This run uses the ASAP7 PDK with modified .lib files. The gates' delay, capacitance and power values were changed, so the results differ from those of the original ASAP7. The other PDK files (.lef, .gds, wire RC) are unchanged.

**src/rtl/divider_core.sv**
```systemverilog
// Sequential restoring divider on the scratch-memory/divider handshake.
//
// Captures a numerator (cdf value) and a denominator (normaliser) on a
// one-cycle read-data-ready strobe. It computes (numerator * SCALE) / denominator
// at one quotient bit per clock, then pulses div_done. The saturated quotient is
// presented on sc_mem_wt_data.
//
// Ports:
//   clk                 system clock, rising edge
//   reset               synchronous active-high reset
//   sc_mem_rd_data_rdy  one-cycle strobe, operands valid this cycle
//   sc_mem_rd_data1     numerator operand
//   sc_mem_rd_data2     denominator operand
//   div_done            one-cycle pulse, quotient valid
//   sc_mem_wt_data      saturated quotient, held until the next result
//   div_busy            high from capture edge through the div_done cycle
//   div_by_zero         last completed operation had a zero denominator
//   div_overrun         sticky, a strobe arrived while busy
module divider_core #(
    parameter int unsigned DATA_W  = 16,
    parameter int unsigned SCALE_W = 8,
    parameter int unsigned SCALE   = 255,
    parameter int unsigned QUOT_W  = 8
) (
    input  logic              clk,
    input  logic              reset,
    input  logic              sc_mem_rd_data_rdy,
    input  logic [DATA_W-1:0] sc_mem_rd_data1,
    input  logic [DATA_W-1:0] sc_mem_rd_data2,
    output logic              div_done,
    output logic [QUOT_W-1:0] sc_mem_wt_data,
    output logic              div_busy,
    output logic              div_by_zero,
    output logic              div_overrun
);

    localparam int unsigned NW   = DATA_W + SCALE_W;
    localparam int unsigned CntW = $clog2(NW + 1);

    localparam logic [NW-1:0]   ScaleExt = NW'(SCALE);
    localparam logic [CntW-1:0] LastIter = CntW'(NW - 1);

    typedef enum logic [1:0] {
        StIdle,
        StIter,
        StDone
    } state_e;

    state_e            state_q, state_d;
    logic [NW-1:0]     num_q, num_d;
    logic [NW-1:0]     quot_q, quot_d;
    logic [DATA_W-1:0] den_q, den_d;
    logic [DATA_W:0]   rem_q, rem_d;
    logic [CntW-1:0]   cnt_q, cnt_d;
    logic              dz_pend_q, dz_pend_d;   // zero-denominator flag of the op in flight
    logic              dz_q, dz_d;
    logic [QUOT_W-1:0] wt_q, wt_d;
    logic              ovr_q, ovr_d;

    logic [DATA_W:0]   rem_shift;
    logic              fits;
    logic [NW-1:0]     quot_next;

    always_comb begin
        rem_shift = {rem_q[DATA_W-1:0], num_q[NW-1]};
        fits      = rem_shift >= {1'b0, den_q};
        quot_next = {quot_q[NW-2:0], fits};

        state_d   = state_q;
        num_d     = num_q;
        quot_d    = quot_q;
        den_d     = den_q;
        rem_d     = rem_q;
        cnt_d     = cnt_q;
        dz_pend_d = dz_pend_q;
        dz_d      = dz_q;
        wt_d      = wt_q;
        ovr_d     = ovr_q;

        unique case (state_q)
            StIdle: begin
                if (sc_mem_rd_data_rdy) begin
                    num_d     = NW'(sc_mem_rd_data1) * ScaleExt;
                    den_d     = sc_mem_rd_data2;
                    rem_d     = '0;
                    quot_d    = '0;
                    cnt_d     = '0;
                    dz_pend_d = (sc_mem_rd_data2 == '0);
                    state_d   = StIter;
                end
            end
            StIter: begin
                rem_d  = fits ? (rem_shift - {1'b0, den_q}) : rem_shift;
                num_d  = num_q << 1;
                quot_d = quot_next;
                cnt_d  = cnt_q + 1'b1;
                if (cnt_q == LastIter) begin
                    // Result registers are loaded from the final iteration so they
                    // are already valid in the DONE cycle.
                    state_d = StDone;
                    dz_d    = dz_pend_q;
                    if (dz_pend_q || (|quot_next[NW-1:QUOT_W])) begin
                        wt_d = '1;
                    end else begin
                        wt_d = quot_next[QUOT_W-1:0];
                    end
                end
            end
            StDone: begin
                state_d = StIdle;
            end
            default: begin
                state_d = StIdle;
            end
        endcase

        if (sc_mem_rd_data_rdy && (state_q != StIdle)) begin
            ovr_d = 1'b1;
        end
    end

    always_ff @(posedge clk) begin
        if (reset) begin
            state_q   <= StIdle;
            num_q     <= '0;
            quot_q    <= '0;
            den_q     <= '0;
            rem_q     <= '0;
            cnt_q     <= '0;
            dz_pend_q <= 1'b0;
            dz_q      <= 1'b0;
            wt_q      <= '0;
            ovr_q     <= 1'b0;
        end else begin
            state_q   <= state_d;
            num_q     <= num_d;
            quot_q    <= quot_d;
            den_q     <= den_d;
            rem_q     <= rem_d;
            cnt_q     <= cnt_d;
            dz_pend_q <= dz_pend_d;
            dz_q      <= dz_d;
            wt_q      <= wt_d;
            ovr_q     <= ovr_d;
        end
    end

    assign div_done       = (state_q == StDone);
    assign div_busy       = (state_q != StIdle);
    assign sc_mem_wt_data = wt_q;
    assign div_by_zero    = dz_q;
    assign div_overrun    = ovr_q;

endmodule

```
**config.mk**
```make
export PLATFORM = asap7
export DESIGN_NAME = divider_core
export DESIGN_NICKNAME = d
export VERILOG_FILES = /design/src/rtl/divider_core.sv
export SDC_FILE = /design/constraint.sdc
export NUM_CORES = 1
export LEC_CHECK = 0
export ABC_AREA = 0
export ABC_CLOCK_PERIOD_IN_PS = 880
export BC_NLDM_LIB_FILES = /design/modified/asap7sc7p5t_AO_RVT_FF_nldm_211120.lib /design/modified/asap7sc7p5t_INVBUF_RVT_FF_nldm_220122.lib /design/modified/asap7sc7p5t_OA_RVT_FF_nldm_211120.lib /design/modified/asap7sc7p5t_SIMPLE_RVT_FF_nldm_211120.lib /design/modified/asap7sc7p5t_SEQ_RVT_FF_nldm_220123.lib
export BUFFER_PORTS_ARGS = -buffer_cell BUFx2_ASAP7_75t_R
export CAP_MARGIN = 20
export CORE_ASPECT_RATIO = 0.9
export CORE_MARGIN = 2.5
export CORE_UTILIZATION = 28
export CORNER = BC
export CTS_CLUSTER_SIZE = 16
export DETAILED_ROUTE_END_ITERATION = 10
export HOLD_SLACK_MARGIN = 3.0
export PLACE_DENSITY = 0.42
export SLEW_MARGIN = 20
export SYNTH_ARGS = -nofsm -noshare
export SYNTH_HDL_FRONTEND = slang
export SYNTH_SLANG_ARGS = --single-unit
```
**constraint.sdc**
```tcl
# times in ps, capacitances in fF
create_clock -name clk -period 880 [get_ports clk]
set_input_delay 0 -clock clk [delete_from_list [all_inputs] [get_ports clk]]
set_output_delay 0 -clock clk [all_outputs]
set_load 5 [all_outputs]
```
**asap7_excerpts/config.mk**
```make
# Some lines of asap7/config.mk
# A value set with ?= is a default, which the design's own settings replace.
export DONT_USE_CELLS          = *x1p*_ASAP7* *xp*_ASAP7*
export DONT_USE_CELLS          += SDF* ICG*
export IO_PLACER_H             ?= M4
export IO_PLACER_V             ?= M5
export PLACE_DENSITY ?= 0.60
export MIN_ROUTING_LAYER       ?= M2
export MIN_CLK_ROUTING_LAYER   ?= M4
export MAX_ROUTING_LAYER       ?= M7
```
**asap7_excerpts/tech.lef**
```lef
# Some lines of asap7/lef/asap7_tech_1x_201209.lef
LAYER M1
  TYPE ROUTING ;
  DIRECTION VERTICAL ;
  PITCH 0.036 ;
  WIDTH 0.018 ;
END M1
LAYER M2
  TYPE ROUTING ;
  DIRECTION HORIZONTAL ;
  WIDTH 0.018 ;
  PITCH 0.045 0.036 ;
END M2
LAYER M3
  TYPE ROUTING ;
  DIRECTION VERTICAL ;
  PITCH 0.036 ;
  WIDTH 0.018 ;
END M3
LAYER M4
  TYPE ROUTING ;
  DIRECTION HORIZONTAL ;
  PITCH 0.048 ;
  WIDTH 0.024 ;
END M4
LAYER M5
  TYPE ROUTING ;
  DIRECTION VERTICAL ;
  PITCH 0.048 ;
  WIDTH 0.024 ;
END M5
LAYER M6
  TYPE ROUTING ;
  DIRECTION HORIZONTAL ;
  PITCH 0.064 ;
  WIDTH 0.032 ;
END M6
LAYER M7
  TYPE ROUTING ;
  DIRECTION VERTICAL ;
  PITCH 0.064 ;
  WIDTH 0.032 ;
  TYPE ROUTING ;
  DIRECTION VERTICAL ;
END M7
# Some lines of asap7/lef/asap7sc7p5t_28_R_1x_220121a.lef
SITE asap7sc7p5t
  CLASS CORE ;
  SIZE 0.054 BY 0.270 ;
END asap7sc7p5t
```
**asap7_excerpts/setRC.tcl**
```tcl
# Some lines of asap7/setRC.tcl
# Resistance in kohm and capacitance in fF, per um of wire. Final timing uses extracted values instead.
set_layer_rc -layer M2 -resistance 4.62311E-02 -capacitance 1.84542E-01
set_layer_rc -layer M3 -resistance 3.63251E-02 -capacitance 1.53955E-01
set_layer_rc -layer M4 -resistance 2.03083E-02 -capacitance 1.89434E-01
set_layer_rc -layer M5 -resistance 1.93005E-02 -capacitance 1.71593E-01
set_layer_rc -layer M6 -resistance 1.18619E-02 -capacitance 1.76146E-01
set_layer_rc -layer M7 -resistance 1.25311E-02 -capacitance 1.47030E-01
set_wire_rc -signal -resistance 3.23151E-02 -capacitance 1.73323E-01
set_wire_rc -clock -resistance 5.13971E-02 -capacitance 1.44549E-01
```
**asap7_excerpts/modified/cells.lib**
```liberty
/* modified .lib (not the original values) */
/* An excerpt, not the whole library; the values are the modified ones that the flow read. It holds,
   for a selection of cell families, the type with the most total area after synthesis of the first
   run. Some cells of the worst setup path after synthesis of the first run are included. Delay
   tables are given for some arcs of that path, cut to the rows and columns near its slews and
   loads. Where several tables fit an arc's edges, the slowest sets its delay; tables that set no
   delay on this path are left out. Further tables are examples, with their first few index points
   only. All files have the units and conditions of the first. Other cells, attributes and tables
   are omitted. */
/* /design/modified/asap7sc7p5t_AO_RVT_FF_nldm_211120.lib (modified) */
library (asap7sc7p5t_AO_RVT_FF_nldm_211120) {
  delay_model : table_lookup;
  capacitive_load_unit (1,ff);
  leakage_power_unit : "1pW";
  time_unit : "1ps";
  voltage_unit : "1V";
  nom_voltage : 0.77;
  lu_table_template (delay_template_7x7_x1) {
    variable_1 : input_net_transition;
    variable_2 : total_output_net_capacitance;
  }
  cell (AO21x1_ASAP7_75t_R) {
    area : 0.08748;
    leakage_power () {
      value : 95.1375;
    }
    pin (Y) {
      direction : output;
      function : "(A1 * A2) + (B)";
    }
    pin (A1) {
      direction : input;
      capacitance : 0.886611;
    }
    pin (A2) {
      direction : input;
      capacitance : 0.906867;
    }
    pin (B) {
      direction : input;
      capacitance : 0.907282;
    }
  }
  cell (AO22x1_ASAP7_75t_R) {
    area : 0.13122;
    pin (Y) {
      direction : output;
      function : "(A1 * A2) + (B1 * B2)";
      timing () {
        related_pin : "B1";
        timing_sense : positive_unate;
        timing_type : combinational;
        when : "(!A1 * A2 * B2)";
        cell_rise (delay_template_7x7_x1) {
          index_1 ("5, 10");
          index_2 ("0.72, 1.44, 2.88");
          values ( \
            "13.2204, 15.4281, 19.2399", \
            "14.0233, 16.2268, 20.0394" \
          );
        }
      }
    }
    pin (A1) {
      direction : input;
      capacitance : 0.593623;
    }
    pin (A2) {
      direction : input;
      capacitance : 0.645063;
    }
    pin (B1) {
      direction : input;
      capacitance : 0.628465;
    }
    pin (B2) {
      direction : input;
      capacitance : 0.666564;
    }
  }
}
/* /design/modified/asap7sc7p5t_INVBUF_RVT_FF_nldm_220122.lib (modified) */
library (asap7sc7p5t_INVBUF_RVT_FF_nldm_211120) {
  lu_table_template (delay_template_7x7_x1) {
    variable_1 : input_net_transition;
    variable_2 : total_output_net_capacitance;
  }
  cell (BUFx2_ASAP7_75t_R) {
    area : 0.0729;
    leakage_power () {
      value : 105.244;
    }
    pin (Y) {
      direction : output;
      function : "A";
      timing () {
        related_pin : "A";
        timing_sense : positive_unate;
        timing_type : combinational;
        cell_fall (delay_template_7x7_x1) {
          index_1 ("5, 10, 20");
          index_2 ("5.76, 11.52");
          values ( \
            "14.5657, 19.7722", \
            "15.7735, 20.9784", \
            "18.1262, 23.2995" \
          );
        }
      }
    }
    pin (A) {
      direction : input;
      capacitance : 0.848252;
    }
  }
  cell (INVx1_ASAP7_75t_R) {
    area : 0.04374;
    leakage_power () {
      value : 24.136;
    }
    pin (Y) {
      direction : output;
      function : "!A";
      timing () {
        related_pin : "A";
        timing_sense : negative_unate;
        timing_type : combinational;
        cell_rise (delay_template_7x7_x1) {
          index_1 ("10, 20");
          index_2 ("1.44, 2.88, 5.76");
          values ( \
            "6.84248, 9.8188, 15.7465", \
            "9.01259, 12.538, 18.4688" \
          );
        }
      }
    }
    pin (A) {
      direction : input;
      capacitance : 1.00506;
    }
  }
}
/* /design/modified/asap7sc7p5t_OA_RVT_FF_nldm_211120.lib (modified) */
library (asap7sc7p5t_OA_RVT_FF_nldm_211120) {
  lu_table_template (delay_template_7x7_x1) {
    variable_1 : input_net_transition;
    variable_2 : total_output_net_capacitance;
  }
  cell (OA21x2_ASAP7_75t_R) {
    area : 0.10206;
    pin (Y) {
      direction : output;
      function : "(A1 * B) + (A2 * B)";
      timing () {
        related_pin : "A2";
        timing_sense : positive_unate;
        timing_type : combinational;
        cell_rise (delay_template_7x7_x1) {
          index_1 ("10, 20, 40");
          index_2 ("1.44, 2.88");
          values ( \
            "10.6193, 12.2442", \
            "12.364, 13.9848", \
            "14.7511, 16.4141" \
          );
        }
      }
    }
    pin (A1) {
      direction : input;
      capacitance : 0.686376;
    }
    pin (A2) {
      direction : input;
      capacitance : 0.719824;
    }
    pin (B) {
      direction : input;
      capacitance : 0.706316;
    }
  }
  cell (OAI22x1_ASAP7_75t_R) {
    area : 0.1458;
    leakage_power () {
      value : 180.117;
    }
    pin (Y) {
      direction : output;
      function : "(!A1 * !A2) + (!B1 * !B2)";
    }
    pin (A1) {
      direction : input;
      capacitance : 1.32938;
    }
    pin (A2) {
      direction : input;
      capacitance : 1.48206;
    }
    pin (B1) {
      direction : input;
      capacitance : 1.22587;
    }
    pin (B2) {
      direction : input;
      capacitance : 1.38668;
    }
  }
}
/* /design/modified/asap7sc7p5t_SIMPLE_RVT_FF_nldm_211120.lib (modified) */
library (asap7sc7p5t_SIMPLE_RVT_FF_nldm_250407) {
  lu_table_template (delay_template_7x7) {
    variable_1 : input_net_transition;
    variable_2 : total_output_net_capacitance;
  }
  power_lut_template (power_template_7x7) {
    variable_1 : input_transition_time;
    variable_2 : total_output_net_capacitance;
  }
  cell (AND2x2_ASAP7_75t_R) {
    area : 0.08748;
    cell_leakage_power : 92.3034;
    leakage_power () {
      value : 92.3034;
    }
    pin (Y) {
      direction : output;
      function : "(A * B)";
      timing () {
        related_pin : "A";
        timing_sense : positive_unate;
        timing_type : combinational;
        cell_rise (delay_template_7x7) {
          index_1 ("5, 10, 20");
          index_2 ("1.44, 2.88");
          values ( \
            "13.1938, 15.453", \
            "14.0745, 16.3315", \
            "15.6461, 17.9151" \
          );
        }
      }
    }
    pin (A) {
      direction : input;
      capacitance : 0.769117;
    }
    pin (B) {
      direction : input;
      capacitance : 0.784735;
    }
  }
  cell (FAx1_ASAP7_75t_R) {
    area : 0.20412;
    cell_leakage_power : 136.704;
    leakage_power () {
      value : 136.704;
    }
    pin (CON) {
      direction : output;
      function : "(!A * !B) + (!A * !CI) + (!B * !CI)";
      internal_power () {
        related_pin : "CI";
        rise_power (power_template_7x7) {
          index_1 ("5, 10");
          index_2 ("0.72, 1.44, 2.88");
          values ( \
            "0.479227, 0.482527, 0.484958", \
            "0.472174, 0.47735, 0.48182" \
          );
        }
      }
    }
    pin (SN) {
      direction : output;
      function : "(A * B * !CI) + (A * !B * CI) + (!A * B * CI) + (!A * !B * !CI)";
      timing () {
        related_pin : "CI";
        timing_sense : positive_unate;
        timing_type : combinational;
        when : "(A * !B)";
        cell_rise (delay_template_7x7) {
          index_1 ("10, 20, 40");
          index_2 ("1.44, 2.88");
          values ( \
            "21.3416, 31.8365", \
            "23.0357, 33.62", \
            "26.035, 37.0712" \
          );
        }
      }
    }
    pin (A) {
      direction : input;
      capacitance : 2.41107;
    }
    pin (B) {
      direction : input;
      capacitance : 2.64554;
    }
    pin (CI) {
      direction : input;
      capacitance : 1.94852;
    }
  }
  cell (NAND2x1_ASAP7_75t_R) {
    area : 0.08748;
    cell_leakage_power : 50.3857;
    leakage_power () {
      value : 50.3857;
    }
    pin (Y) {
      direction : output;
      function : "(!A) + (!B)";
    }
    pin (A) {
      direction : input;
      capacitance : 1.2732;
    }
    pin (B) {
      direction : input;
      capacitance : 1.27505;
    }
  }
  cell (NAND3x1_ASAP7_75t_R) {
    area : 0.16038;
    pin (Y) {
      direction : output;
      function : "(!A) + (!B) + (!C)";
      timing () {
        related_pin : "C";
        timing_sense : negative_unate;
        timing_type : combinational;
        cell_rise (delay_template_7x7) {
          index_1 ("10, 20, 40");
          index_2 ("0.72, 1.44");
          values ( \
            "10.3767, 12.0836", \
            "13.1824, 14.9253", \
            "17.6911, 19.9042" \
          );
        }
      }
    }
    pin (A) {
      direction : input;
      capacitance : 1.6764;
    }
    pin (B) {
      direction : input;
      capacitance : 1.63071;
    }
    pin (C) {
      direction : input;
      capacitance : 1.57342;
    }
  }
  cell (NOR2x1_ASAP7_75t_R) {
    area : 0.08748;
    cell_leakage_power : 33.4872;
    leakage_power () {
      value : 33.4872;
    }
    pin (Y) {
      direction : output;
      function : "(!A * !B)";
      timing () {
        related_pin : "A";
        timing_sense : negative_unate;
        timing_type : combinational;
        cell_rise (delay_template_7x7) {
          index_1 ("5, 10, 20");
          index_2 ("0.72, 1.44");
          values ( \
            "7.55087, 9.65316", \
            "8.90717, 11.0766", \
            "10.6545, 13.241" \
          );
        }
      }
    }
    pin (A) {
      direction : input;
      capacitance : 1.38359;
    }
    pin (B) {
      direction : input;
      capacitance : 1.40232;
    }
  }
  cell (OR2x2_ASAP7_75t_R) {
    area : 0.08748;
    cell_leakage_power : 73.6913;
    leakage_power () {
      value : 73.6913;
    }
    pin (Y) {
      direction : output;
      function : "(A) + (B)";
      timing () {
        related_pin : "A";
        timing_sense : positive_unate;
        timing_type : combinational;
        cell_rise (delay_template_7x7) {
          index_1 ("5, 10, 20");
          index_2 ("1.44, 2.88, 5.76");
          values ( \
            "11.9983, 13.9768, 17.4645", \
            "13.3093, 15.2826, 18.7769", \
            "15.7802, 17.7534, 21.2384" \
          );
        }
      }
    }
    pin (A) {
      direction : input;
      capacitance : 0.809508;
    }
    pin (B) {
      direction : input;
      capacitance : 0.806579;
    }
  }
  cell (XNOR2x2_ASAP7_75t_R) {
    area : 0.16038;
    cell_leakage_power : 142.016;
    leakage_power () {
      value : 142.016;
    }
    pin (Y) {
      direction : output;
      function : "(A * B) + (!A * !B)";
      internal_power () {
        related_pin : "B";
        rise_power (power_template_7x7) {
          index_1 ("5, 10, 20");
          index_2 ("1.44, 2.88, 5.76");
          values ( \
            "0.960945, 0.97611, 0.98898", \
            "0.951765, 0.966023, 0.97968", \
            "0.9462, 0.960743, 0.974527" \
          );
        }
      }
    }
    pin (A) {
      direction : input;
      capacitance : 1.19046;
    }
    pin (B) {
      direction : input;
      capacitance : 1.11577;
    }
  }
  cell (XOR2x2_ASAP7_75t_R) {
    area : 0.16038;
    pin (Y) {
      direction : output;
      function : "(A * !B) + (!A * B)";
      timing () {
        related_pin : "B";
        timing_sense : non_unate;
        timing_type : combinational;
        cell_rise (delay_template_7x7) {
          index_1 ("10, 20, 40");
          index_2 ("1.44, 2.88, 5.76, 11.52");
          values ( \
            "14.7274, 16.2503, 18.8424, 23.5043", \
            "16.4443, 17.9659, 20.5593, 25.2186", \
            "19.013, 20.5278, 23.1179, 27.7801" \
          );
        }
      }
    }
    pin (A) {
      direction : input;
      capacitance : 1.09541;
    }
    pin (B) {
      direction : input;
      capacitance : 1.18991;
    }
  }
}
/* /design/modified/asap7sc7p5t_SEQ_RVT_FF_nldm_220123.lib (modified) */
library (asap7sc7p5t_SEQ_RVT_FF_nldm_220123) {
  lu_table_template (delay_template_7x7) {
    variable_1 : input_net_transition;
    variable_2 : total_output_net_capacitance;
  }
  power_lut_template (passive_power_template_7x1) {
    variable_1 : input_transition_time;
  }
  cell (DFFHQNx1_ASAP7_75t_R) {
    area : 0.2916;
    leakage_power () {
      value : 149.191;
    }
    pin (QN) {
      direction : output;
      function : "IQN";
      timing () {
        related_pin : "CLK";
        timing_sense : non_unate;
        timing_type : rising_edge;
        cell_rise (delay_template_7x7) {
          index_1 ("5, 10");
          index_2 ("0.72, 1.44");
          values ( \
            "25.6537, 28.1855", \
            "26.8491, 29.3507" \
          );
        }
      }
    }
    pin (CLK) {
      direction : input;
      capacitance : 0.568991;
      internal_power () {
        when : "(!D * !QN)";
        fall_power (passive_power_template_7x1) {
          index_1 ("5, 10");
          values ( \
            "0.671543, 0.666122" \
          );
        }
      }
    }
    pin (D) {
      direction : input;
      capacitance : 0.677272;
    }
    ff (IQN,IQNN) {
      clocked_on : "CLK";
      next_state : "!D";
    }
  }
}
```
# results with the modified .lib
==> Use of the excerpt's cells after synthesis of the first run <==
{ "synth_cell_usage": {"columns": ["cell", "n", "total_area_um2"], "rows": [
  ["DFFHQNx1", 97, 28.285],
  ["FAx1", 69, 14.084],
  ["XNOR2x2", 50, 8.019],
  ["AND2x2", 60, 5.249],
  ["OAI22x1", 36, 5.249],
  ["INVx1", 114, 4.986],
  ["AO21x1", 50, 4.374],
  ["XOR2x2", 25, 4.010],
  ["OA21x2", 36, 3.674],
  ["NAND2x1", 38, 3.324],
  ["BUFx2", 36, 2.624],
  ["OR2x2", 23, 2.012],
  ["NOR2x1", 19, 1.662],
  ["AO22x1", 6, 0.787],
  ["NAND3x1", 1, 0.160],
  ["types not in the excerpt (28)", 200, 25.019],
  ["all cells", 860, 113.520]
]} }

==> Slew, load and delay along the worst setup path after synthesis of the first run <==
OpenSTA, ideal clock, no wires.
{ "synth_launch": {"path_kind": "input -> register", "input_arrival_ps": 0.0} }
{ "synth_arcs": {"columns": ["cell", "arc", "edge_in_out", "in_slew_ps", "output_load_fF", "cell_delay_ps"], "rows": [
  ["BUFx2", "A -> Y", "fall -> fall", 0.0, 8.81, 16.1],
  ["INVx1", "A -> Y", "fall -> rise", 18.5, 4.54, 15.5],
  ["FAx1", "CI -> SN", "rise -> rise", 23.5, 2.19, 29.2],
  ["INVx1", "A -> Y", "rise -> fall", 30.3, 2.41, 11.7],
  ["FAx1", "A -> CON", "fall -> rise", 14.5, 2.64, 15.9],
  ["FAx1", "CON -> SN", "rise -> fall", 29.8, 1.01, 8.3],
  ["INVx1", "A -> Y", "fall -> rise", 18.3, 1.95, 9.8],
  ["FAx1", "CI -> SN", "rise -> rise", 12.6, 1.95, 25.5],
  ["FAx1", "CI -> SN", "rise -> fall", 28.2, 3.46, 40.7],
  ["XOR2x2", "B -> Y", "fall -> rise", 33.0, 3.74, 20.4],
  ["NAND2x1", "B -> Y", "rise -> fall", 9.4, 3.46, 10.0],
  ["OA21x2", "A1 -> Y", "fall -> fall", 15.4, 5.68, 16.5],
  ["NAND3x1", "C -> Y", "fall -> rise", 11.8, 0.72, 10.9],
  ["OA21x2", "A2 -> Y", "rise -> rise", 12.5, 1.27, 10.9],
  ["MAJx2", "C -> Y", "rise -> rise", 5.3, 0.63, 9.5],
  ["AO22x1", "B1 -> Y", "rise -> rise", 4.5, 1.18, 14.6],
  ["XNOR2x2", "A -> Y", "rise -> fall", 10.3, 1.23, 14.8],
  ["OAI22x1", "B1 -> Y", "fall -> rise", 4.7, 0.68, 5.7]
]} }
{ "synth_capture": {"arrival_time_ps": 285.8, "required_time_ps": 868.6, "setup_slack_ps": 582.8} }

# results with the modified .lib
==> results of run 1 <==
area by class of cell:
class | count | area (um^2) | share of cell area (%)
inverters | 115 | 5.04 | 4.00
clock inverters | 2 | 0.190 | 0.150
well taps | 140 | 4.08 | 3.23
flip-flops and latches | 97 | 28.3 | 22.4
multi-input cells | 610 | 77.4 | 61.3
clock buffers | 14 | 1.85 | 1.47
repair buffers | 122 | 9.42 | 7.46
critical path, delay by kind of cell:
family,cells,cell delay [ps]
xor gates and xnor gates,1,20
buffers and inverters,3,41
and+or+nand+nor,3,40
AOI/OAI and AO/OA,4,69
adders and majority gates,4,160
how the worst max path moves through the flow:
stage | from | cells past startpoint | end
detailed placement | sc_mem_rd_data1[1] | 14 | num_q[18]$_SDFFE_PP0P_
floorplan | sc_mem_rd_data1[15] | 17 | num_q[22]$_SDFFE_PP0P_
global route | sc_mem_rd_data1[1] | 15 | num_q[18]$_SDFFE_PP0P_
CTS | sc_mem_rd_data1[1] | 15 | num_q[18]$_SDFFE_PP0P_
global placement | state_q[0]$_SDFFE_PP0P_ | 7 | num_q[2]$_SDFFE_PP0P_
finish | sc_mem_rd_data1[1] | 15 | num_q[18]$_SDFFE_PP0P_
Yosys cell counts (all sizes together):
| library cell | number |
|---|---|
| AND2 | 61 |
| AND3 | 20 |
| AND4 | 9 |
| AND5 | 3 |
| AO21 | 50 |
| AO211 | 3 |
| AO22 | 6 |
| AO221 | 4 |
| AO32 | 20 |
| AOI21 | 14 |
| AOI211 | 5 |
| AOI22 | 1 |
| AOI221 | 2 |
| BUF | 38 |
| DFFHQN | 97 |
| FA | 69 |
| INV | 115 |
| MAJ | 25 |
| NAND2 | 38 |
| NAND3 | 1 |
| NOR2 | 19 |
| NOR3 | 2 |
| OA21 | 36 |
| OA211 | 28 |
| OA22 | 14 |
| OA31 | 4 |
| OA33 | 1 |
| OAI21 | 6 |
| OAI22 | 36 |
| OR2 | 23 |
| OR3 | 17 |
| OR4 | 8 |
| OR5 | 2 |
| XNOR2 | 58 |
| XOR2 | 25 |
through the flow:
stage	std cells	area (um^2)	worst slack, ps	total power (uW)
final	1100	126	572	1240
after global routing	1100	126	561	1300
after CTS	1100	126	573	1250
after detailed placement	1012	119	541	1130
after global placement	1010	118	542	1130
after floorplan	860	114	583	1050
metal layers:
layer,part of all wire (%),routed length (um),vias to the layer above
M2,48,1140,4442
M5,2.1,51,0
M1,-,-,2968
M3,46,1090,222
M6,0,0,0
M4,4.1,98,32
M7,0,0,-
what timing repair did:
item,4_1_cts,5_1_grt
setup buffers,0,0
hold buffers,72,0
endpoints found under the hold margin,22,0
cell families after synthesis:
group                    synth area share (%)
buffers and inverters                    6.96
XOR/XNOR                                 11.8
adder cells (fa/ha/maj)                  15.3
AND/OR/NAND/NOR                          16.5
AO/OA/AOI/OAI                            24.5
flip-flops                               24.9
power groups by stage:
stage | Clock, uW | Sequential, uW | Combinational [uW]
after floorplan | 0 | 206 | 849
after global placement | 0 | 209 | 917
after detailed placement | 0 | 208 | 918
after CTS | 124 | 203 | 927
after global routing | 128 | 203 | 964
final | 121 | 202 | 918
sequential cells by signal, indices dropped and copies added (netlist names):
signal,count
state_q,2
quot_q,23
div_overrun,1
rem_q,16
dz_pend_q,1
cnt_q,5
div_by_zero,1
den_q,16
num_q,24
sc_mem_wt_data,8
==> run_results.csv, run 1 <==
group,metric,value,unit
global_routing,top_usage_layer,"M2",
finish,nets,1059,
pwr,internal-power,664,uW
cts,clockBufferDepth,2,
timing,final-setup-viol-count,0,
floorplan,dieArea,632,um^2
timing,tightest_slew,141,ps
cts,clkSinkCount,97,
global_routing,grt_pass1_wl,3.81,mm
cts,clkLatencyLatePin,41,ps
setup_path,reg2reg_slack,600,ps
setup_path,worstPathArrival,337,ps
timing,max_freq,3.25,GHz
floorplan,core,400,um^2
pwr,switching_share,46.5,%
finish,drive_gt1_share,43.0,%
synthesis,synth.distinct_cells,43,
pwr,p_sw,577,uW
pwr,power_density,9830,mW/mm^2
setup_path,cp_slowest_cell,"FAx1",
cts,cts-buffers-inserted,9,
finish,fillers,1879,
floorplan,start_util,28.4,%
routing,drc,0,
setup_path,crit_fanout,10,
timing,drv_slew,0,
pwr,p_clk_share,9.8,%
routing,drtPass1Iterations,4,
global_routing,m2_usage,11.7,%
pwr,combPwrFrac,73.9,%
floorplan,die_w,26.2,um
synthesis,ys.warnings.count,1,
status,status,"finished, final reports clean",
floorplan,pin_count,47,
routing,dr.first_iter.drc_count,227,
global_routing,grt_max_degree,68,
setup_path,r2r_cells,12,
timing,fin_crit,308,ps
setup_path,critPathLaunchType,"input port",
routing,antenna_left,0,
setup_path,timing.rr.start,"den_q[0]$_SDFFE_PP0P_",
worst_hold_path,hold_class,"in2reg",
finish,final_common_cell,"BUFx2",
timing,hold_slack,5.17,ps
cts,root_buffer,"BUFx4",
timing,fin_crit_sh,35.0,%
worst_hold_path,hold_path_end,"num_q[22]$_SDFFE_PP0P_",
setup_path,slowest_delay,62,ps
placed_design,gp_congestion,0.527,
placed_design,port_buffers,46,
flow_run,maxCapViolCount,0,
timing,rsz0062_at_grt,"no",
synthesis,syn_nets,964,
floorplan,rows,70,
setup_path,path_common_cell,"FAx1",
setup_path,critPathCaptureType,"flip-flop",
cts,htreeDepth,3,
synthesis,syn_area_per_cell,0.132,um^2
timing,finalHoldViolCount,0,
global_routing,overflow,0,
floorplan,fp.dieH,24.1,um
synthesis,yosysSeqAreaShare,24.9,%
synthesis,syn_area,114,um^2
cts,clkTransAtPathRegs,18,ps
global_routing,use_m3,8.36,%
setup_path,cp_data_required_time,909,ps
routing,wl_per_cell,2.16,um
setup_path,regToRegEndpoint,"rem_q[13]$_SDFFE_PP0P_",
global_routing,grt_util_m4,0.738,%
finish,post-route-util,31.6,%
timing,tns,0,ps
synthesis,synth.area.top_cells,"DFFHQNx1 25%, FAx1 12%, XNOR2x2 7.1%",
routing,vias_per_cell,6.97,
setup_path,worstSetupPathType,"in2reg",
routing,dr_total_vias,7664,
cts,cts_resized,0,
pwr,p_seq_share,16.3,%
routing,finalWirelength,2.38,mm
pwr,peakVddDrop,0.00248,V
pwr,leakage,0.0850,uW
global_routing,grt_usage,4.52,%
setup_path,path_cells,"BUFx2, BUFx2, FAx1, FAx1, INVx1, FAx1, FAx1, XOR2x2, NAND2x1, AO21x1, AO221x1, AO211x2, AND3x1, OR3x1, AOI21x1",
global_routing,grt_pass1_vias,7289,
synthesis,synth_top_cell_area_share,24.9,%
synthesis,synth_area_leader_cell,"DFFHQNx1",
timing,skew,4.03,ps
worst_hold_path,holdCritStartpoint,"sc_mem_rd_data1[14]",
timing,relSlewSlack,55.9,%
synthesis,ys_ff_latch,97,
cts,cts_tree,"done",
finish,area_growth,11.2,%
finish,num_antenna_cells,0,
synthesis,syn_inst,860,
placed_design,dp_hpwl,1.76,mm
worst_hold_path,hold_depth,4,
finish,layout_common_cells,"120 x BUFx2, 114 x INVx1, 97 x DFFHQNx1",
Power figures use the tool's default switching activity.
==> run 2, diff against run 1 <==
--- a/config.mk
+++ b/config.mk
@@ -6,7 +6,7 @@
 export NUM_CORES = 1
 export LEC_CHECK = 0
 export ABC_AREA = 0
-export ABC_CLOCK_PERIOD_IN_PS = 880
+export ABC_CLOCK_PERIOD_IN_PS = 278
 export BC_NLDM_LIB_FILES = /design/modified/asap7sc7p5t_AO_RVT_FF_nldm_211120.lib /design/modified/asap7sc7p5t_INVBUF_RVT_FF_nldm_220122.lib /design/modified/asap7sc7p5t_OA_RVT_FF_nldm_211120.lib /design/modified/asap7sc7p5t_SIMPLE_RVT_FF_nldm_211120.lib /design/modified/asap7sc7p5t_SEQ_RVT_FF_nldm_220123.lib
 export BUFFER_PORTS_ARGS = -buffer_cell BUFx2_ASAP7_75t_R
 export CAP_MARGIN = 20
@@ -17,7 +17,7 @@
 export CTS_CLUSTER_SIZE = 16
 export DETAILED_ROUTE_END_ITERATION = 10
 export HOLD_SLACK_MARGIN = 3.0
-export PLACE_DENSITY = 0.42
+export PLACE_DENSITY = 0.43
 export SLEW_MARGIN = 20
 export SYNTH_ARGS = -nofsm -noshare
 export SYNTH_HDL_FRONTEND = slang
==> constraint.sdc (replaced) <==
# times in ps, capacitances in fF
create_clock -name clk -period 278 [get_ports clk]
set_input_delay 0 -clock clk [delete_from_list [all_inputs] [get_ports clk]]
set_output_delay 0 -clock clk [all_outputs]
set_load 5 [all_outputs]
# results with the modified .lib
==> run 2 against run 1 <==
  * Via count increased by 4.0%
  * Clock skew fell by 0.50 ps
  * Critical endpoint is now num_q[22]$_SDFFE_PP0P_
  * Combinational power rose to 3.8 times the previous value
  * Setup slack worse by 560 ps
  * Register-to-register slack worse by 580 ps
  * Cell count rose by 9.3%
  * Global-route usage rose by 0.072 points
  * Routed wire length fell by 0.80%
  * Die area unchanged
  * Critical path depth is 2 higher
  * Total power grew to 3.6 times the previous value
  * Hold slack got worse by 0.072 ps
  * Largest cell class unchanged
==> run_results.csv, run 2 (synthesized netlist as in run 1, its figures left out) <==
group,metric,value,unit
flow_run,maxCapViolCount,0,
finish,reg_top3,"num_q: 24 flops, quot_q: 23 flops",
cts,cts_tree,"done",
timing,rsz0062_at_grt,"no",
cts,clkSinkCount,97,
setup_path,timing.rr.start,"den_q[0]$_SDFFE_PP0P_",
pwr,leakage,0.0935,uW
timing,drv_slew,0,
routing,dr.first_iter.drc_count,219,
setup_path,path_common_cell,"FAx1",
floorplan,core,400,um^2
routing,wl_per_cell,1.96,um
setup_path,path_cells,"BUFx2, BUFx6f, FAx1, BUFx3, FAx1, INVx1, FAx1, FAx1, OR2x2, MAJx2, OA21x2, NAND3x1, OA21x2, MAJx2, AO22x1, XNOR2x2, OAI22x1",
timing,hold_slack,5.10,ps
placed_design,gp_congestion,0.530,
timing,fin_crit_sh,96.5,%
placed_design,dp_hpwl,1.79,mm
floorplan,fp.dieH,24.1,um
floorplan,pin_count,47,
setup_path,worstSetupPathType,"in2reg",
global_routing,grt_pass1_wl,3.91,mm
finish,num_antenna_cells,0,
placed_design,preCtsSetupSlack,-46.5,ps
global_routing,grt_usage,4.59,%
worst_hold_path,holdCritStartpoint,"sc_mem_rd_data1[15]",
routing,vias_per_cell,6.63,
setup_path,cp_data_required_time,311,ps
timing,tightest_slew,148,ps
setup_path,cp_slowest_cell,"FAx1",
finish,final_common_cell,"BUFx2",
setup_path,crit_fanout,4,
status,status,"finished, final reports clean",
floorplan,dieArea,632,um^2
finish,area_growth,19.1,%
routing,finalWirelength,2.36,mm
routing,drtPass1Iterations,4,
setup_path,crit_family,"adder cells",
timing,skew,3.53,ps
global_routing,grt_max_degree,70,
finish,top_register,"num_q",
pwr,power_density,33100,mW/mm^2
setup_path,crit_buf_inv,4,
cts,cts_resized,0,
finish,drive_gt1_share,48.7,%
timing,fin_crit,268,ps
setup_path,reg2reg_slack,19,ps
floorplan,start_util,28.4,%
setup_path,critPathLaunchType,"input port",
worst_hold_path,hold_class,"in2reg",
routing,dr_total_vias,7971,
setup_path,slowest_delay,40,ps
timing,fin_ws,9.62,ps
cts,cts-buffers-inserted,9,
floorplan,rows,70,
placed_design,post_dp_cell_area,128,um^2
global_routing,grt_pass1_vias,7757,
cts,clkTransAtPathRegs,19,ps
timing,final-setup-viol-count,0,
setup_path,startpoint,"sc_mem_rd_data1[9]",
routing,drc,0,
timing,finalHoldViolCount,0,
setup_path,worstPathArrival,301,ps
floorplan,die_w,26.2,um
global_routing,overflow,0,
routing,antenna_left,0,
placed_design,port_buffers,46,
finish,post-route-cell-area,135,um^2
cts,clkLatencyLatePin,41,ps
finish,largest_reg_flops,24,
finish,layout_common_cells,"116 x BUFx2, 113 x INVx1, 101 x BUFx3",
timing,relSlewSlack,53.9,%
timing,max_freq,3.73,GHz
setup_path,critPathCaptureType,"flip-flop",
cts,clockBufferDepth,2,
finish,post-route-util,33.8,%
finish,nets,1161,
cts,root_buffer,"BUFx4",
pwr,peakVddDrop,0.00886,V
cts,htreeDepth,3,
[run 2: cell count changes in the layout (fill, tap and decap cells not counted), sizes merged]
| cell | delta |
|---|---|
| INV | +3 |
| BUF | +99 |
[run 2: area by class of cell]
class	count	area, um^2
inverters	115	5.06
repair buffers	224	18.3
flip-flops and latches	97	28.3
well taps	140	4.08
clock buffers	11	1.59
clock inverters	5	0.467
multi-input cells	610	77.4
fillers	1926	265
[run 2: timing repair]
action,in CTS,in global routing
endpoints found under the setup margin,2,4
pin swaps,1,3
setup buffers,0,3
endpoints found under the hold margin,34,0
hold buffers,70,0
[run 2: routing by layer]
layer | wire [um] | GRT usage [%] | vias to the layer above
M1 | - | - | 3169
M2 | 1130 | 11.7 | 4564
M3 | 1070 | 8.58 | 207
M4 | 99 | 0.949 | 31
M5 | 51 | 1.10 | 0
M6 | 0 | 0 | 0
M7 | 0 | 0 | -
[run 2: worst min-delay path: stages]
cell and delay [ps]:
BUFx2 10, BUFx3 15, AO221x1 16, OA211x2 13
[run 2: worst paths after layout]
path	to	cells after the start
hold / removal	num_q[23]$_SDFFE_PP0P_	4
setup reg to reg	rem_q[0]$_SDFFE_PP0P_	13
hold reg to reg	num_q[17]$_SDFFE_PP0P_	2
setup / recovery	num_q[22]$_SDFFE_PP0P_	17
[run 2: stage by stage]
step	std cells	power, uW	setup TNS [ps]
CTS	1199	4510	0
global placement	1113	4100	-371
detailed placement	1113	4100	-396
floorplan	860	3350	-49.1
global route	1202	4670	0
finish	1202	4480	0
[run 2: power breakdown]
part	internal, uW	leakage, uW	total (uW)	switching [uW]
sequential	576	0.0157	637	60.6
combinational	1760	0.0759	3450	1700
clock	157	0.00192	391	235
==> run 3, diff against run 2 <==
--- a/config.mk
+++ b/config.mk
@@ -9,7 +9,6 @@
 export ABC_CLOCK_PERIOD_IN_PS = 278
 export BC_NLDM_LIB_FILES = /design/modified/asap7sc7p5t_AO_RVT_FF_nldm_211120.lib /design/modified/asap7sc7p5t_INVBUF_RVT_FF_nldm_220122.lib /design/modified/asap7sc7p5t_OA_RVT_FF_nldm_211120.lib /design/modified/asap7sc7p5t_SIMPLE_RVT_FF_nldm_211120.lib /design/modified/asap7sc7p5t_SEQ_RVT_FF_nldm_220123.lib
 export BUFFER_PORTS_ARGS = -buffer_cell BUFx2_ASAP7_75t_R
-export CAP_MARGIN = 20
 export CORE_ASPECT_RATIO = 0.9
 export CORE_MARGIN = 2.5
 export CORE_UTILIZATION = 28
@@ -17,7 +16,6 @@
 export CTS_CLUSTER_SIZE = 16
 export DETAILED_ROUTE_END_ITERATION = 10
 export HOLD_SLACK_MARGIN = 3.0
-export PLACE_DENSITY = 0.43
 export SLEW_MARGIN = 20
 export SYNTH_ARGS = -nofsm -noshare
 export SYNTH_HDL_FRONTEND = slang
# results with the modified .lib
==> run 3 against run 2 <==
  * Critical path depth decreased by 1
  * First-iteration DRC count decreased by 11%
  * Via count increased by 2.2%
  * Die area unchanged
  * Critical path type unchanged
  * Clock power decreased by 5%
  * Utilization decreased by 0.15 points
  * Clock-buffer cell count increased by 3
  * Non-clock buffer count decreased by 4
==> run_results.csv, run 3 (synthesized netlist as in run 1, its figures left out) <==
group,metric,value,unit
cts,root_buffer,"BUFx4",
routing,m3WireLength,1.04,mm
pwr,peakVddDrop,0.0107,V
setup_path,critPathCaptureType,"flip-flop",
routing,antenna_left,0,
timing,skew,3.46,ps
routing,dr_total_vias,8148,
setup_path,startpoint,"sc_mem_rd_data1[9]",
finish,num_antenna_cells,0,
routing,route.m4.wl,148,um
pwr,total_power,4420,uW
finish,final_cells,1197,
finish,top_register,"num_q",
setup_path,path_common_cell,"FAx1",
setup_path,slowest_delay,51,ps
worst_hold_path,hold_class,"in2reg",
pwr,leakage,0.0930,uW
timing,rsz0062_at_grt,"no",
setup_path,path_depth,16,
setup_path,cp_data_required_time,309,ps
routing,drtPass1Iterations,4,
global_routing,grt_pass1_wl,3.68,mm
timing,relSlewSlack,42.6,%
pwr,power_density,32800,mW/mm^2
finish,largest_reg_flops,24,
finish,layout_common_cells,"115 x BUFx2, 113 x INVx1, 102 x BUFx3",
routing,wl_per_cell,1.87,um
placed_design,dp_hpwl,1.68,mm
finish,drive_gt1_share,48.4,%
cts,cts_tree,"done",
setup_path,regToRegEndpoint,"rem_q[7]$_SDFFE_PP0P_",
cts,clkTransAtPathRegs,17,ps
setup_path,timing.rr.start,"den_q[0]$_SDFFE_PP0P_",
floorplan,pin_count,47,
setup_path,worstSetupPathType,"in2reg",
setup_path,r2r_cells,13,
timing,tightest_slew,184,ps
cts,clkSinkCount,97,
placed_design,port_buffers,46,
status,status,"finished, final reports clean",
routing,finalWirelength,2.24,mm
timing,max_freq,3.75,GHz
floorplan,dieArea,632,um^2
global_routing,grt_pass1_vias,7557,
routing,dr.first_iter.drc_count,194,
floorplan,die_w,26.2,um
routing,wl_m2,1.00,mm
global_routing,grt_max_degree,70,
worst_hold_path,hold_path_end,"num_q[23]$_SDFFE_PP0P_",
finish,nets,1157,
setup_path,path_cells,"BUFx2, BUFx3, FAx1, FAx1, INVx1, FAx1, FAx1, OR2x2, MAJx2, OA21x2, NAND3x1, OA21x2, MAJx2, AO22x1, XNOR2x2, OAI22x1",
setup_path,crit_buf_inv,3,
setup_path,cp_slowest_cell,"FAx1",
worst_hold_path,holdCritStartpoint,"sc_mem_rd_data1[15]",
cts,htreeDepth,3,
floorplan,start_util,28.4,%
flow_run,maxCapViolCount,0,
routing,vias_per_cell,6.81,
setup_path,crit_family,"adder cells",
global_routing,overflow,0,
finish,regArea,28.3,um^2
timing,fin_crit,267,ps
timing,final-setup-viol-count,0,
finish,fillers,1826,
setup_path,reg2reg_slack,21,ps
floorplan,core,400,um^2
cts,clkLatencyLatePin,40,ps
cts,clockBufferDepth,2,
placed_design,gp_congestion,0.549,
setup_path,crit_fanout,5,
routing,dr.max_layer_used,"M5",
floorplan,fp.dieH,24.1,um
cts,cts_resized,0,
finish,final_common_cell,"BUFx2",
routing,drc,0,
finish,area_growth,18.6,%
global_routing,grt_usage,4.26,%
placed_design,dp.cells,1109,
timing,fin_crit_sh,96.0,%
timing,finalHoldViolCount,0,
timing,drv_slew,0,
worst_hold_path,hold_depth,4,
cts,cts-buffers-inserted,9,
finish,multi_input_area,77.4,um^2
floorplan,rows,70,
setup_path,worstPathArrival,298,ps
setup_path,critPathLaunchType,"input port",
finish,reg_top3,"num_q: 24 flops, quot_q: 23 flops",
## run 3: cell count changes in the layout (fill, tap and decap cells not counted), sizes merged
cell,before,now
BUF,235,234
INV,120,116
## run 3: worst max path at each step
stage / endpoint / slack (ps)
5_1_grt: num_q[18]$_SDFFE_PP0P_ / 2
4_1_cts: num_q[18]$_SDFFE_PP0P_ / 3
2_1_floorplan: num_q[22]$_SDFFE_PP0P_ / -15
3_3_place_gp: num_q[22]$_SDFFE_PP0P_ / -44
3_5_place_dp: num_q[22]$_SDFFE_PP0P_ / -48
6_report: num_q[22]$_SDFFE_PP0P_ / 11
## run 3: worst min-delay path: cells and delay by family
family,cells,cell delay (ps)
buffers and inverters,2,24
AO/OA/AOI/OAI,2,30
## run 3: per-stage QoR
stage	hold slack (ps)	cell area, um^2	setup WS, ps	TNS [ps]	util [%]
global placement	15.2	127	-44.3	-342	31.8
floorplan	5.95	114	-14.7	-49.1	-
CTS	4.62	134	2.90	0	33.6
detailed placement	15.3	127	-48.2	-379	31.8
global route	4.60	135	1.64	0	33.7
finish	5.03	135	11.0	0	33.7
## run 3: area by class of cell
type	instances	share of cell area, %
multi-input combinational	610	57.5
sequential	97	21.0
timing repair buffer	220	13.2
inverter	115	3.76
tap	140	3.03
clock buffer	14	1.41
clock inverter	1	0.0541
## run 3: what timing repair did
action / CTS / global route
pin swaps: 1 / 3
hold buffers: 68 / 0
setup endpoints to repair: 1 / 3
setup buffers: 2 / 3
hold endpoints to repair: 19 / 0
cloned: 0 / 0
## run 3: per-layer routing
| metal | global-route usage, % | up-vias |
|---|---|---|
| M2 | 10.7 | 4646 |
| M6 | 0 | 0 |
| M1 | - | 3161 |
| M3 | 8.08 | 313 |
| M4 | 1.00 | 28 |
| M5 | 0.883 | 0 |
| M7 | 0 | - |
## run 3: power by group
part	internal (uW)	leakage [uW]	switching, uW
sequential	577	0.0157	60.1
combinational	1730	0.0754	1680
clock	170	0.00196	203
total	2480	0.0930	1940
